### config.mk
export PLATFORM = ihp-sg13g2
export DESIGN_NAME = rx_frame_fifo
export DESIGN_NICKNAME = d
export VERILOG_FILES = /design/src/rtl/rx_frame_fifo.sv
export SDC_FILE = /design/constraint.sdc
export NUM_CORES = 1
export LEC_CHECK = 0
export ABC_AREA = 1
export BUFFER_PORTS_ARGS = -buffer_cell sg13g2_buf_2
export CAP_MARGIN = 20
export CORE_MARGIN = 20
export CORE_UTILIZATION = 62
export CTS_BUF_LIST = sg13g2_buf_8
export DETAILED_ROUTE_END_ITERATION = 16
export PLACE_DENSITY = 0.95
export SYNTH_ARGS = -nofsm -noshare
export SYNTH_HDL_FRONTEND = slang
export SYNTH_SLANG_ARGS = --single-unit
### constraint.sdc
create_clock -name clk -period 8.1 [get_ports clk]
set_input_delay 1.215 -clock clk [delete_from_list [all_inputs] [get_ports clk]]
set_output_delay 1.215 -clock clk [all_outputs]
set_load 0.02 [all_outputs]
### src/rtl/rx_frame_fifo.sv
// -----------------------------------------------------------------------------
// rx_frame_fifo
//   Serial frame receiver with a small frame FIFO.
//   A header of HDR_ONES consecutive 1s starts a frame. The body is FW bits,
//   LSB first: cmd, id, data, parity, trailer. Inside the body, the sample
//   that follows STUFF_RUN consecutive 1s is a stuffed bit and is discarded.
//   Frames addressed to device_id (or broadcast, when enabled) with even
//   parity and an all-zero trailer push {cmd,data} into the FIFO. The
//   consumer pops one entry per rising edge of the registered ack.
//
// Ports
//   clk        in   rising-edge clock
//   clr        in   asynchronous active-high reset
//   sd_in      in   serial data, sampled every clk
//   device_id  in   own address (ID_W bits)
//   ack        in   consumer acknowledge (one pop per rising edge)
//   err_clr    in   clears the sticky error flags
//   dout       out  registered FIFO head {cmd,data}, 0 when empty
//   dav        out  FIFO non-empty
//   fifo_cnt   out  FIFO occupancy, 0..DEPTH
//   err_par    out  sticky: addressed frame with bad parity
//   err_trl    out  sticky: addressed frame with non-zero trailer
//   err_ovf    out  sticky: valid frame dropped because the FIFO was full
// -----------------------------------------------------------------------------
module rx_frame_fifo #(
    parameter int CMD_W     = 8,
    parameter int ID_W      = 8,
    parameter int DATA_W    = 32,
    parameter int TRL_W     = 5,
    parameter int HDR_ONES  = 5,
    parameter int STUFF_RUN = 4,
    parameter int DEPTH     = 4,
    parameter int BCAST_EN  = 1
) (
    input  logic                      clk,
    input  logic                      clr,
    input  logic                      sd_in,
    input  logic [ID_W-1:0]           device_id,
    input  logic                      ack,
    input  logic                      err_clr,
    output logic [CMD_W+DATA_W-1:0]   dout,
    output logic                      dav,
    output logic [$clog2(DEPTH):0]    fifo_cnt,
    output logic                      err_par,
    output logic                      err_trl,
    output logic                      err_ovf
);

    localparam int FW      = CMD_W + ID_W + DATA_W + 1 + TRL_W;
    localparam int OW      = CMD_W + DATA_W;
    localparam int PAR_POS = CMD_W + ID_W + DATA_W;
    localparam int PW      = $clog2(DEPTH);
    localparam int CW      = PW + 1;
    localparam int BCW     = $clog2(FW + 1);
    localparam int HCW     = $clog2(HDR_ONES + 1);
    localparam int RCW     = $clog2(STUFF_RUN + 1);

    localparam logic [BCW-1:0] BIT_LAST = BCW'(FW - 1);
    localparam logic [HCW-1:0] HDR_LAST = HCW'(HDR_ONES - 1);
    localparam logic [RCW-1:0] RUN_MAX  = RCW'(STUFF_RUN);
    localparam logic [CW-1:0]  CNT_FULL = CW'(DEPTH);

    typedef enum logic [1:0] {
        ST_HUNT  = 2'd0,
        ST_BODY  = 2'd1,
        ST_CHECK = 2'd2
    } state_t;

    // Odd-parity helper: 1 when the vector holds an odd number of 1s.
    function automatic logic calc_odd_par(input logic [PAR_POS:0] bits_s);
        return ^bits_s;
    endfunction

    state_t             state_r;
    logic [HCW-1:0]     hdr_cnt_r;
    logic [RCW-1:0]     run_cnt_r;
    logic [BCW-1:0]     bit_cnt_r;
    logic [FW-1:0]      frame_r;

    logic [OW-1:0]      mem_r [DEPTH];
    logic [PW-1:0]      wr_ptr_r;
    logic [PW-1:0]      rd_ptr_r;
    logic [CW-1:0]      cnt_r;

    logic               ack_q_r;
    logic               ack_q_d_r;
    logic               dav_r;
    logic [OW-1:0]      dout_r;
    logic               err_par_r;
    logic               err_trl_r;
    logic               err_ovf_r;

    logic [CMD_W-1:0]   cmd_s;
    logic [ID_W-1:0]    id_s;
    logic [DATA_W-1:0]  data_s;
    logic [TRL_W-1:0]   trl_s;
    logic               in_check_s;
    logic               id_ok_s;
    logic               par_ok_s;
    logic               trl_ok_s;
    logic               push_req_s;
    logic               full_s;
    logic               pop_s;
    logic               push_s;
    logic               ovf_s;
    logic               par_err_s;
    logic               trl_err_s;

    // Receive FSM: header hunt, de-stuffing body shift, one-cycle check.
    always_ff @(posedge clk or posedge clr) begin
        if (clr) begin
            state_r   <= ST_HUNT;
            hdr_cnt_r <= HCW'(0);
            run_cnt_r <= RCW'(0);
            bit_cnt_r <= BCW'(0);
            frame_r   <= FW'(0);
        end else begin
            case (state_r)
                ST_HUNT: begin
                    if (sd_in) begin
                        if (hdr_cnt_r == HDR_LAST) begin
                            state_r   <= ST_BODY;
                            hdr_cnt_r <= HCW'(0);
                        end else begin
                            hdr_cnt_r <= hdr_cnt_r + 1'b1;
                        end
                    end else begin
                        hdr_cnt_r <= HCW'(0);
                    end
                end
                ST_BODY: begin
                    if (run_cnt_r == RUN_MAX) begin
                        // Stuffed sample: dropped whatever its value.
                        run_cnt_r <= RCW'(0);
                    end else begin
                        // LSB first: after FW shifts the first bit sits at bit 0.
                        frame_r   <= {sd_in, frame_r[FW-1:1]};
                        run_cnt_r <= sd_in ? (run_cnt_r + 1'b1) : RCW'(0);
                        if (bit_cnt_r == BIT_LAST) begin
                            state_r   <= ST_CHECK;
                            bit_cnt_r <= BCW'(0);
                            run_cnt_r <= RCW'(0);
                        end else begin
                            bit_cnt_r <= bit_cnt_r + 1'b1;
                        end
                    end
                end
                ST_CHECK: begin
                    state_r   <= ST_HUNT;
                    hdr_cnt_r <= HCW'(0);
                end
                default: begin
                    state_r   <= ST_HUNT;
                    hdr_cnt_r <= HCW'(0);
                    run_cnt_r <= RCW'(0);
                    bit_cnt_r <= BCW'(0);
                end
            endcase
        end
    end

    // Frame field decode, acceptance checks and FIFO push/pop decisions.
    always_comb begin
        cmd_s      = frame_r[CMD_W-1:0];
        id_s       = frame_r[CMD_W +: ID_W];
        data_s     = frame_r[CMD_W+ID_W +: DATA_W];
        trl_s      = frame_r[FW-1 -: TRL_W];
        in_check_s = (state_r == ST_CHECK);
        id_ok_s    = (id_s == device_id) ||
                     ((BCAST_EN != 0) && (id_s == {ID_W{1'b1}}));
        par_ok_s   = ~calc_odd_par(frame_r[PAR_POS:0]);
        trl_ok_s   = (trl_s == {TRL_W{1'b0}});
        push_req_s = in_check_s & id_ok_s & par_ok_s & trl_ok_s;
        par_err_s  = in_check_s & id_ok_s & ~par_ok_s;
        trl_err_s  = in_check_s & id_ok_s & ~trl_ok_s;
        full_s     = (cnt_r == CNT_FULL);
        // Pop on the rising edge of the registered ack; a held ack pops once.
        pop_s      = ack_q_r & ~ack_q_d_r & dav_r & (cnt_r != CW'(0));
        // A pop in the same cycle frees the slot the push needs.
        push_s     = push_req_s & (~full_s | pop_s);
        ovf_s      = push_req_s & full_s & ~pop_s;
    end

    // FIFO storage, pointers and occupancy.
    always_ff @(posedge clk or posedge clr) begin
        if (clr) begin
            for (int i = 0; i < DEPTH; i++) begin
                mem_r[i] <= OW'(0);
            end
            wr_ptr_r <= PW'(0);
            rd_ptr_r <= PW'(0);
            cnt_r    <= CW'(0);
        end else begin
            if (push_s) begin
                mem_r[wr_ptr_r] <= {cmd_s, data_s};
                wr_ptr_r        <= wr_ptr_r + 1'b1;
            end
            if (pop_s) begin
                rd_ptr_r <= rd_ptr_r + 1'b1;
            end
            case ({push_s, pop_s})
                2'b10:   cnt_r <= cnt_r + 1'b1;
                2'b01:   cnt_r <= cnt_r - 1'b1;
                default: cnt_r <= cnt_r;
            endcase
        end
    end

    // Ack edge detection and registered head/valid outputs.
    always_ff @(posedge clk or posedge clr) begin
        if (clr) begin
            ack_q_r   <= 1'b0;
            ack_q_d_r <= 1'b0;
            dav_r     <= 1'b0;
            dout_r    <= OW'(0);
        end else begin
            ack_q_r   <= ack;
            ack_q_d_r <= ack_q_r;
            dav_r     <= (cnt_r != CW'(0));
            dout_r    <= (cnt_r != CW'(0)) ? mem_r[rd_ptr_r] : OW'(0);
        end
    end

    // Sticky error flags; a set event outranks err_clr in the same cycle.
    always_ff @(posedge clk or posedge clr) begin
        if (clr) begin
            err_par_r <= 1'b0;
            err_trl_r <= 1'b0;
            err_ovf_r <= 1'b0;
        end else begin
            err_par_r <= par_err_s ? 1'b1 : (err_clr ? 1'b0 : err_par_r);
            err_trl_r <= trl_err_s ? 1'b1 : (err_clr ? 1'b0 : err_trl_r);
            err_ovf_r <= ovf_s     ? 1'b1 : (err_clr ? 1'b0 : err_ovf_r);
        end
    end

    assign dout     = dout_r;
    assign dav      = dav_r;
    assign fifo_cnt = cnt_r;
    assign err_par  = err_par_r;
    assign err_trl  = err_trl_r;
    assign err_ovf  = err_ovf_r;

endmodule
# Word-level counts from Yosys, hierarchy flattened

Cells that the tools add are included.
Widths: inputs -> output; s select.

Input bits: 13
Word-level logic and storage cells: 105
Bits in registers: 281

Order comparisons: 3
$add $sub $neg: 7
Bitwise gates (word level): 21
Equal/unequal tests: 14
Reduce and logical (&&, ||, !) cells: 14
Muxes and demuxes: 27

Operators by type and width:

| cell                | count |
|---|---|
| $bwmux 160          | 1 |
| $mux 40             | 4 |
| $bmux 40 s2         | 1 |
| $demux 40 s2        | 1 |
| $reduce_xor 49->1   | 1 |
| $pmux 3 s2          | 3 |
| $mux 3              | 5 |
| $mux 6              | 2 |
| $pmux 6 s2          | 1 |
| $and 1x1->1         | 11 |
| $add 3x1->3 const B | 3 |
| $eq 3x3->1 const B  | 3 |
| $eq 8x8->1          | 1 |
| $eq 8x8->1 const B  | 1 |
| $mux 2              | 4 |
| $ne 2x2->1 const B  | 4 |
| $reduce_bool 2->1   | 4 |
| $not 1->1           | 7 |
| $add 6x1->6 const B | 1 |
| $eq 6x6->1 const B  | 1 |
| $ge 3x3->1 const B  | 2 |
| $not 2->3           | 2 |
| $logic_not 5->1     | 1 |
| $add 2x1->2 const B | 2 |
| 14 further kinds    | 20 |

# Longest topological paths before layout

Gate-level depths: netlist of the first run.

Depth after elaboration: 8
Depth in mapped cells: 18
Mapped depth without buffers: 16

# Worst setup path before layout of the first run

OpenSTA, ideal clock, no wires.

Path kind: input to register
Start point: input device_id[1]
End point: register mem_r[159] (netlist name)
Required time: 7.976 ns
Path buffers: 3
Slack: 5.563 ns
Arrival time: 2.413 ns
Setup time: 0.124 ns
Stages: 14
Cell sequence: xor2_1 -> nor4_1 -> nand3_1 -> o21ai_1 -> nand2_1 -> nor2_1 -> nand3_1 -> nor2b_2 -> buf_8 -> nand3_1 -> buf_4 -> buf_8 -> nand2_2 -> o21ai_1

Cells in the longest elaborated chain, start to end: 6

RTL lines:

| item                          | line | source |
|---|---|---|
| start, declared               | 38   | `input logic [ID_W-1:0] device_id,` |
| $eq 8x8->1                    | 169  | `id_ok_s = (id_s == device_id) \|\|` |
| $logic_or 1x1->1              | 169  |  |
| $and 1x1->1 (3 in a row)      | 173  | `push_req_s = in_check_s & id_ok_s & par_ok_s & trl_ok_s;` |
| $and 1x1->1                   | 180  | `push_s = push_req_s & (~full_s \| pop_s);` |
| end signal, assigned by index | 195  | `mem_r[wr_ptr_r] <= {cmd_s, data_s};` |
| end, declared                 | 80   | `logic [OW-1:0] mem_r [DEPTH];` |

Every way passes these cells.
A chain may end at the register's enable or synchronous reset.

# Worst setup path in the final report of the first run

Start point: input device_id[1]
End point: register mem_r[137] (netlist name)

Same word-level chain as after synthesis.

==> metrics.md, run 1 <==
| Metric | Value |
|---|---|
| GPL Wtd Cong | `approximately 0.50` |
| CTS Buffer Depth | `3` |
| IO Count | `60` |
| Pin count of the biggest net entering global routing | `9` |
| Setup TNS | `0 ns` |
| Kind of critical path | `in2reg` |
| Antenna viol nets, final | `0` |
| Worst setup SP type | `primary input` |
| Cell area after synthesis | `approximately 24,000 um2` |
| Area Growth Syn to Fin | `6.58%` |
| Finished Layout Cells | `roughly 1,500` |
| CTS tree | `done` |
| Remaining DRCs | `0` |
| # Taps | `0` |
| Number of cells on the worst hold path | `0` |
| Measured slew at the worst slew-check pin | `0.411 ns` |
| Core area | `around 37,000 um2` |
| Die width | `~240 um` |
| RSZ-0062 raised after global routing | `false` |
| Worst EP arrival | `roughly 3.6 ns` |
| Final Setup Violations | `0` |
| Setup Skew | `~0.0085 ns` |
| Slew Limit Headroom | `0.836` |
| Sink Count | `281` |
| Inserted Clock Buffers | `45` |
| Cell area after layout | `approximately 25,000 um2` |
| Dpl hpwl | `approximately 30,000 um` |
| Total wire length | `about 42,000 um` |
| Max-cap violations | `0` |
| Total grt overflow | `0` |
| Hold buffers post-CTS | `0` |
| First-pass GRT wire length | `between 60,000 and 70,000 um` |
| Util after Layout | `0.685` |
| Starting Density | `0.643` |
| Worst-Skew Late Latency | `0.29 ns` |
| Yosys top cell area share | `0.581` |
| Placed Area | `about 24,000 um2` |
| Initial DRT Pass Iterations | `5` |
| Leak pwr | `roughly 0.9 uW` |
| VDD IR-drop max | `roughly 2000 uV` |
| Crit path max fanout | `8` |
| Nets | `~1,600` |
| Top cells by area, synth | `dfrbpq_1 58%, o21ai_1 10%, nand2_1 7.2%, buf_8 3.8%, a21oi_1 3.6%` |
| Power per cell area | `between 150 and 200 nW/um2` |
| Root buffer cell | `buf_8` |
| Metal2 Wirelength | `between 20,000 and 25,000 um` |
| Setup repair bufs after CTS | `0` |
| Seq/Total Area, Yosys | `0.581` |
| I/O Buffers | `59` |
| Row cnt | `50` |
| HP Class | `reg2reg` |
| #FFs+latches synth | `approximately 280` |
| Total Routing Usage GR | `0.0994` |
| DR vias/cell | `approximately 6.8` |
| Inserted Diodes | `0` |
| CP Capture Type | `flip-flop` |
| Chip height | `between 200 and 250 um` |
| Slew Viols, Final | `0` |
| Synth Instances | `about 1,400` |
| WP data required | `roughly 8.3 ns` |
| Cell variety after synth | `25` |
| Crit share post-route | `0.424` |
| Die area | `55,400 um2` |
| Initial antenna violation count | `0` |
| DP Worst Slack | `4.45 ns` |
| Vias post-DR | `10,400` |
| Fin. Hold Viols | `0` |
| Syn avg cell area | `~17 um2` |
| Cell taking the most area after synthesis | `dfrbpq_1` |
| Reg2reg path depth | `15` |
| Post-CTS sizing | `0` |
| Routed wl Metal3 | `around 17,000 um` |
| Setup ws final | `~4.7 ns` |
| 1st-iter DRT viols | `roughly 800` |
| Number of global-route vias before repair | `roughly 9,900` |
| Placed Cells | `1,492` |
| Status | `finished clean` |
| Max-fanout violation count | `0` |
| H-tree lvl count | `3` |
| Drt wl/cell | `~27 um` |
| Clk slew on worst S/H paths | `approximately 0.030 ns` |
| Min Tclk post-route | `~3.4 ns` |
| Syn_nets | `1,378` |
| Yosys warns | `1` |
| Max Freq | `just under 300 MHz` |
| Metal4 WL | `just over 3000 um` |
| Layout cell share with drive strength beyond 1 | `0.0927` |
==> critical path: stages <==
cell and delay (ns):
buf_2 0.06, xor2_1 0.10, nor4_1 0.20, nand3_1 0.15
o21ai_1 0.10, nand2_1 0.10, nor2_1 0.07, nand3_1 0.19
nor2b_2 0.21, nand3_1 0.32, buf_1 0.19, buf_1 0.16
buf_1 0.20, buf_1 0.21, o21ai_1 0.13
==> cell type report <==
cell class,instances,area (um2)
clock inverters,2,23.6
inverters,116,631
flip-flops and latches,281,13800
multi-input cells,882,8000
clock buffers,49,1160
fillers,1537,11600
repair buffers,213,1650
==> metal layers <==
| metal | part of all wire | global-route usage |
|---|---|---|
| Metal2 | 0.52 | 0.268 |
| Metal3 | 0.41 | 0.140 |
| Metal4 | 0.074 | 0.00380 |
| Metal5 | 0 | 0 |
==> metrics by stage <==
step | hold slack (ns) | power (uW)
final | 0.207 | 4420
after global routing | 0.217 | 4620
after CTS | 0.209 | 4400
after detailed placement | 0.200 | 3590
after global placement | 0.200 | 3510
after floorplan | 0.193 | 3240
==> cell usage after synthesis <==
| master | instances |
|---|---|
| buf_8 | 38 |
| dfrbpq_1 | 281 |
| xor2_1 | 22 |
| a21oi_1 | 94 |
| and2_1 | 1 |
| inv_1 | 116 |
| nand2_2 | 33 |
| nand4_1 | 2 |
| nand2b_1 | 85 |
| buf_1 | 44 |
| nor2_1 | 26 |
| or2_1 | 1 |
| nor2b_2 | 1 |
| buf_4 | 4 |
| a22oi_1 | 1 |
| nand2_1 | 235 |
| nor4_1 | 4 |
| nand3_1 | 63 |
| and3_1 | 1 |
| xnor2_1 | 44 |
| nor3_1 | 4 |
| nand3b_1 | 1 |
| mux2_1 | 3 |
| a221oi_1 | 1 |
| o21ai_1 | 260 |
==> flip-flops by register name (all words and copies together) (netlist names), 2 cells and up <==
register / count
bit_cnt_r: 6
dout: 40
fifo_cnt: 3
frame_r: 54
hdr_cnt_r: 3
mem_r: 160
rd_ptr_r: 2
run_cnt_r: 3
state_r: 2
wr_ptr_r: 2
==> final timing paths <==
check / from / end / slack [ns]
max: device_id[1] / mem_r[137] / 4.66
max in group asynchronous: clr / dout[19] / 5.11
max reg2reg: frame_r[0] / mem_r[137] / 5.27
min in group asynchronous: clr / frame_r[6] / 1.35
min reg2reg: ack_q_r / ack_q_d_r / 0.21
min: ack_q_r / ack_q_d_r / 0.21
==> layout by cell type (no fill, tap or decap), drive strengths merged, types with 2 or more instances in the layout <==
cell type,count
a21oi,94
buf,262
dfrbpq,281
inv,118
mux2,3
nand2,268
nand2b,85
nand3,63
nand4,2
nor2,26
nor3,4
nor4,4
o21ai,260
xnor2,44
xor2,22
==> where the power goes <==
part	internal, uW	total (uW)	switching [uW]
sequential	2200	2310	107
combinational	452	1320	867
clock	448	790	341
total	3100	4420	1320
==> cells by family (layout without fill, tap and decap cells) <==
group           count (synthesis)  in the layout  synth area share
simple gates                  457            457             0.159
mux                             3              3           0.00230
compound gates                356            356             0.137
flops                         281            281             0.581
buf+inv                       202            380            0.0805
xor+xnor                       66             66            0.0405
Note: power is estimated with default switching activity, not from simulation.
==> inputs of run 2 (changes only) <==
--- a/config.mk
+++ b/config.mk
@@ -9,10 +9,10 @@
 export BUFFER_PORTS_ARGS = -buffer_cell sg13g2_buf_2
 export CAP_MARGIN = 20
 export CORE_MARGIN = 20
-export CORE_UTILIZATION = 62
+export CORE_UTILIZATION = 56
 export CTS_BUF_LIST = sg13g2_buf_8
 export DETAILED_ROUTE_END_ITERATION = 16
-export PLACE_DENSITY = 0.95
+export PLACE_DENSITY = 0.92
 export SYNTH_ARGS = -nofsm -noshare
 export SYNTH_HDL_FRONTEND = slang
 export SYNTH_SLANG_ARGS = --single-unit
==> constraint.sdc (replaced) <==
create_clock -name clk -period 2.9 [get_ports clk]
set_input_delay 0.435 -clock clk [delete_from_list [all_inputs] [get_ports clk]]
set_output_delay 0.435 -clock clk [all_outputs]
set_load 0.02 [all_outputs]
==> metrics.md, run 2 (synthesis gave the netlist of run 1 again) <==
| Metric | Value |
|---|---|
| Status | `finished clean` |
| Kind of critical path | `reg2reg` |
| CP Capture Type | `flip-flop` |
| Power per cell area | `483 nW/um2 (+180%)` |
| Number of global-route vias before repair | `9,929 (-0.081%)` |
| Worst-Skew Late Latency | `0.29 ns (about the same)` |
| Commonest non-fill, non-tap cells in the layout | `281 x dfrbpq_1, 260 x o21ai_1, 235 x nand2_1, 157 x buf_1, 116 x inv_1` |
| First-pass GRT wire length | `65,300 um (-1.8%)` |
| Initial antenna violation count | `0 (unchanged)` |
| Setup Skew | `0.00691 ns (-0.00156 ns)` |
| DR vias/cell | `6.54 (-3.3%)` |
| Clk slew on worst S/H paths | `0.03 ns (about the same)` |
| Starting Density | `0.575 (-0.0676)` |
| Setup ws final | `0.462 ns (-4.20 ns)` |
| Max-fanout violation count | `0 (unchanged)` |
| Root buffer cell | `buf_8` |
| CTS Buffer Depth | `3 (unchanged)` |
| I/O Buffers | `59 (unchanged)` |
| Slew Viols, Final | `0 (unchanged)` |
| Commonest non-fill, non-tap cell in the layout | `dfrbpq_1` |
| Total wire length | `40,500 um (-3.6%)` |
| Dpl hpwl | `29,200 um (-2.6%)` |
| Multi-input logic area | `8000 um2 (unchanged)` |
| Total grt overflow | `0 (unchanged)` |
| WP data required | `3.06 ns (-5.19 ns)` |
| Max Freq | `410 MHz` |
| Die area | `60,300 um2 (+8.9%)` |
| Hold WS | `0.214 ns (+0.00667 ns)` |
| # Taps | `0 (unchanged)` |
| Top reg by flops | `mem_r` |
| Chip height | `246 um (+4.3%)` |
| Pin count of the biggest net entering global routing | `9 (unchanged)` |
| Fillers | `1,926 (+25%)` |
| Worst setup SP type | `flip-flop` |
| H-tree lvl count | `3 (unchanged)` |
| Inserted Diodes | `0 (unchanged)` |
| Initial DRT Pass Iterations | `4 (-1)` |
| Seq. cell area | `13,800 um2 (unchanged)` |
| RSZ-0062 raised after global routing | `false` |
| Min Tclk post-route | `around 2.4 ns` |
| IO Count | `60 (unchanged)` |
| Worst EP arrival | `2.59 ns (-1.00 ns)` |
| VDD IR-drop max | `15,000 uV (+660%)` |
| Crit share post-route | `0.841` |
| Antenna viol nets, final | `0 (unchanged)` |
| Die width | `246 um (+4.3%)` |
| Nets | `1,563 (+0.71%)` |
| Sink Count | `281 (unchanged)` |
| GPL Wtd Cong | `0.523 (+4.5%)` |
| Vias post-DR | `10,200 (-2.6%)` |
| Max FFs per register | `160 (unchanged)` |
| Layout cell share with drive strength beyond 1 | `0.0978 (+0.00514)` |
| Final Setup Violations | `0 (unchanged)` |
| 1st-iter DRT viols | `680 (-16%)` |
| Hold buffers post-CTS | `0 (unchanged)` |
| Remaining DRCs | `0 (unchanged)` |
| Placed Cells | `1,503 (+0.74%)` |
| Area Growth Syn to Fin | `7.07%` |
| Drt wl/cell | `26.1 um (-4.3%)` |
| Row cnt | `53 (+6.0%)` |
| Setup repair bufs after CTS | `0 (unchanged)` |
| Leak pwr | `1.16 uW (+28%)` |
| Total Routing Usage GR | `0.0881 (-0.0113)` |
| HP Class | `reg2reg` |
| Max-cap violations | `0 (unchanged)` |
| CTS tree | `done` |
| Fin. Hold Viols | `0 (unchanged)` |
| Slew Limit Headroom | `0.815 (-0.0208)` |
| Crit path max fanout | `8 (unchanged)` |
| Finished Layout Cells | `1,554 (+0.71%)` |
| Measured slew at the worst slew-check pin | `0.464 ns (+0.0523 ns)` |
| Core area | `41,200 um2 (+12%)` |
| Post-CTS sizing | `0 (unchanged)` |
| DP Worst Slack | `0.395 ns (-4.06 ns)` |
| Setup TNS | `0 ns (unchanged)` |
| Inserted Clock Buffers | `45 (unchanged)` |
==> run 2: path summary, 6_finish.rpt <==
kind,start,end,slack (ns),depth (start not counted)
max,frame_r[8],mem_r[56],0.46,15
min,ack_q_r,ack_q_d_r,0.21,0
max reg2reg,frame_r[8],mem_r[56],0.46,15
min reg2reg,ack_q_r,ack_q_d_r,0.21,0
max in group asynchronous,clr,dout[30],1.58,6
min in group asynchronous,clr,mem_r[41],0.38,2
==> run 2: per-stage QoR <==
step / instance area, um2 / total power (uW) / util
6_report: 25300 / 12200 / 0.616
2_1_floorplan: 23700 / 8990 / -
4_1_cts: 25300 / 12200 / 0.616
5_1_grt: 25300 / 12800 / 0.616
3_5_place_dp: 24200 / 9990 / 0.587
3_3_place_gp: 24200 / 9790 / 0.587
==> run 2: final cells by class <==
cell class                      count  area share
Clock buffer                       49      0.0456
Clock inverter                      2    0.000930
Inverter                          116      0.0251
Multi-Input combinational cell    882       0.316
Sequential cell                   281       0.543
Timing Repair Buffer              224      0.0696
==> run 2: report_power, final <==
| group | internal (uW) | switching, uW |
|---|---|---|
| clock network | 1250 | 948 |
| registers | 6140 | 286 |
| logic | 1270 | 2330 |
==> run 2: metal layers <==
layer	up-vias	wire [um]	global-route usage
Metal5	-	43	0
Metal4	6	2320	0.00439
Metal3	391	17000	0.130
Metal2	4715	21200	0.229
Metal1	5055	-	-
==> run 2: worst max-delay path, stage by stage, from the launching register on <==
cell      delay [ns]
dfrbpq_1        0.26
xnor2_1         0.13
xnor2_1         0.18
xor2_1          0.19
nand2_1         0.08
nand2_1         0.06
nand2_1         0.06
nand3_1         0.06
nand3_1         0.17
nor2b_2         0.20
nand3_1         0.22
buf_1           0.20
buf_1           0.18
buf_1           0.17
nand2_1         0.08
o21ai_1         0.07
==> inputs of run 3 (changes only) <==
--- a/config.mk
+++ b/config.mk
@@ -9,10 +9,10 @@
 export BUFFER_PORTS_ARGS = -buffer_cell sg13g2_buf_2
 export CAP_MARGIN = 20
 export CORE_MARGIN = 20
-export CORE_UTILIZATION = 56
+export CORE_UTILIZATION = 62
 export CTS_BUF_LIST = sg13g2_buf_8
 export DETAILED_ROUTE_END_ITERATION = 16
-export PLACE_DENSITY = 0.92
+export PLACE_DENSITY = 0.95
 export SYNTH_ARGS = -nofsm -noshare
 export SYNTH_HDL_FRONTEND = slang
 export SYNTH_SLANG_ARGS = --single-unit
==> constraint.sdc (replaced) <==
create_clock -name clk -period 2.32 [get_ports clk]
set_input_delay 0.348 -clock clk [delete_from_list [all_inputs] [get_ports clk]]
set_output_delay 0.348 -clock clk [all_outputs]
set_load 0.02 [all_outputs]
==> metrics.md, run 3 (synthesis gave the netlist of run 1 again) <==
| Metric | Value |
|---|---|
| VDD IR-drop max | `14,400 uV (-3.8%)` |
| Number of global-route vias before repair | `10,100 (+1.5%)` |
| Total power | `15,500 uW (+27%)` |
| Worst reg2reg setup slack | `0.13 ns (-0.33 ns)` |
| 1st-iter DRT viols | `788 (+16%)` |
| Initial antenna violation count | `0 (unchanged)` |
| Hold wc startpoint | `ack` |
| Status | `finished clean` |
| Drt wl/cell | `27.8 um (+6.6%)` |
| HP Class | `in2reg` |
| CTS tree | `done` |
| Setup Skew | `0.0170 ns (+0.0101 ns)` |
| RSZ-0062 raised after global routing | `false` |
| Worst EP arrival | `2.33 ns (-0.26 ns)` |
| CP Capture Type | `flip-flop` |
| Die width | `235 um (-4.2%)` |
| Leak pwr | `0.901 uW (-22%)` |
| Kind of critical path | `reg2reg` |
| I/O Buffers | `59 (unchanged)` |
| Number of cells on the worst hold path | `1 (+1)` |
| Area Growth Syn to Fin | `7.54%` |
| Max-cap violations | `0 (unchanged)` |
| Reg2reg path depth | `14 (-1)` |
| Measured slew at the worst slew-check pin | `0.295 ns (-0.169 ns)` |
| Layout cell share with drive strength beyond 1 | `0.109 (+0.0116)` |
| Crit path max fanout | `7 (-1)` |
| DR vias/cell | `6.77 (+3.5%)` |
| WP data required | `2.47 ns (-0.59 ns)` |
| Total Routing Usage GR | `0.103 (+0.0147)` |
| First-pass GRT wire length | `68,600 um (+5.0%)` |
| R2r endpoint | `mem_r[150]` |
| Total grt overflow | `0 (unchanged)` |
| Util after Layout | `0.691 (+0.0753)` |
| # Taps | `0 (unchanged)` |
| Commonest non-fill, non-tap cell in the layout | `dfrbpq_1` |
| Inserted Clock Buffers | `45 (unchanged)` |
| Initial DRT Pass Iterations | `5 (+1)` |
| GPL Wtd Cong | `0.500 (-4.5%)` |
| Root buffer cell | `buf_8` |
| Inserted Diodes | `0 (unchanged)` |
| Min Tclk post-route | `2.19 ns (-0.253 ns)` |
| Dpl hpwl | `30,600 um (+4.8%)` |
| Slew Viols, Final | `0 (unchanged)` |
| Core area | `36,800 um2 (-11%)` |
| Setup TNS | `0 ns (unchanged)` |
| Fin. Hold Viols | `0 (unchanged)` |
| Commonest non-fill, non-tap cells in the layout | `281 x dfrbpq_1, 260 x o21ai_1, 235 x nand2_1, 147 x buf_1, 116 x inv_1` |
| Crit share post-route | `0.942 (+0.101)` |
| Sink Count | `281 (unchanged)` |
| Die area | `55,400 um2 (-8.1%)` |
| Total wire length | `43,500 um (+7.2%)` |
| Clk slew on worst S/H paths | `0.03 ns (about the same)` |
| Slew Limit Headroom | `0.882 (+0.0673)` |
| Final Setup Violations | `0 (unchanged)` |
| Worst setup SP type | `flip-flop` |
| Max FFs per register | `160 (unchanged)` |
| Setup ws final | `0.135 ns (-0.327 ns)` |
| Chip height | `235 um (-4.2%)` |
| H-tree lvl count | `3 (unchanged)` |
| Power per cell area | `608 nW/um2 (+26%)` |
| Pin count of the biggest net entering global routing | `9 (unchanged)` |
| R2r startpoint | `frame_r[44]` |
| IO Count | `60 (unchanged)` |
| Hold buffers post-CTS | `0 (unchanged)` |
| Vias post-DR | `10,600 (+4.1%)` |
| Hold worst-path end | `ack_q_r` |
| Worst-Skew Late Latency | `0.29 ns (about the same)` |
| Starting Density | `0.643 (+0.0676)` |
| Max-fanout violation count | `0 (unchanged)` |
| Row cnt | `50 (-5.7%)` |
| Top reg by flops | `mem_r` |
| Max Freq | `458 MHz (+12%)` |
| Nets | `1,572 (+0.58%)` |
| CTS Buffer Depth | `3 (unchanged)` |
| Remaining DRCs | `0 (unchanged)` |
| Antenna viol nets, final | `0 (unchanged)` |
| DP Worst Slack | `0.183 ns (-0.212 ns)` |
run 3: routing by layer:
metal | routed length [um] | vias to the layer above | GRT usage
Metal1 | - | 5073 | -
Metal5 | 46 | - | 0
Metal2 | 23100 | 4963 | 0.277
Metal4 | 3160 | 11 | 0.00522
Metal3 | 17200 | 536 | 0.144
run 3: worst max-delay path, cell delays in order (launching register included):
cell      delay (ns)
dfrbpq_1        0.22
xor2_1          0.17
nand2_1         0.11
nand2_1         0.06
nand2b_1        0.07
nand3_1         0.08
nand2_1         0.11
xnor2_1         0.16
nand3_1         0.09
nand3_1         0.14
nor2b_2         0.15
nand3_1         0.25
buf_4           0.17
buf_1           0.13
o21ai_1         0.12
run 3: layout make-up:
class                   count  area (um2)
multi-input cells         882        8000
fillers                  1487       11400
clock buffers              49        1160
repair buffers            233        1870
inverters                 116         637
clock inverters             2        23.6
flip-flops and latches    281       13800
run 3: metrics by stage:
stage	instances	area (um2)	hold WS, ns
after CTS	1561	25400	0.132
after detailed placement	1510	24300	0.207
after global placement	1510	24300	0.201
after floorplan	1365	23700	0.193
final	1563	25500	0.148
after global routing	1563	25500	0.0954
run 3: worst max-delay path by stage:
stage | cells after the start | start | endpoint | slack [ns]
final | 14 | frame_r[44] | mem_r[150] | 0.13
after global routing | 17 | frame_r[45] | mem_r[38] | 0.0005
after CTS | 16 | frame_r[44] | mem_r[6] | 0.16
after detailed placement | 15 | device_id[1] | mem_r[105] | 0.18
after global placement | 13 | device_id[1] | mem_r[70] | 0.29
after floorplan | 1 | clr | ack_q_d_r | 0.54
run 3: power by group:
group	switching (uW)	internal [uW]
clock network	1210	1560
registers	361	7680
logic	3070	1590
total	4650	10800
run 3: timing repair:
item | in CTS | in global routing
setup buffers | 0 | 2
gates resized for setup | 0 | 7
setup endpoints to repair | 0 | 44
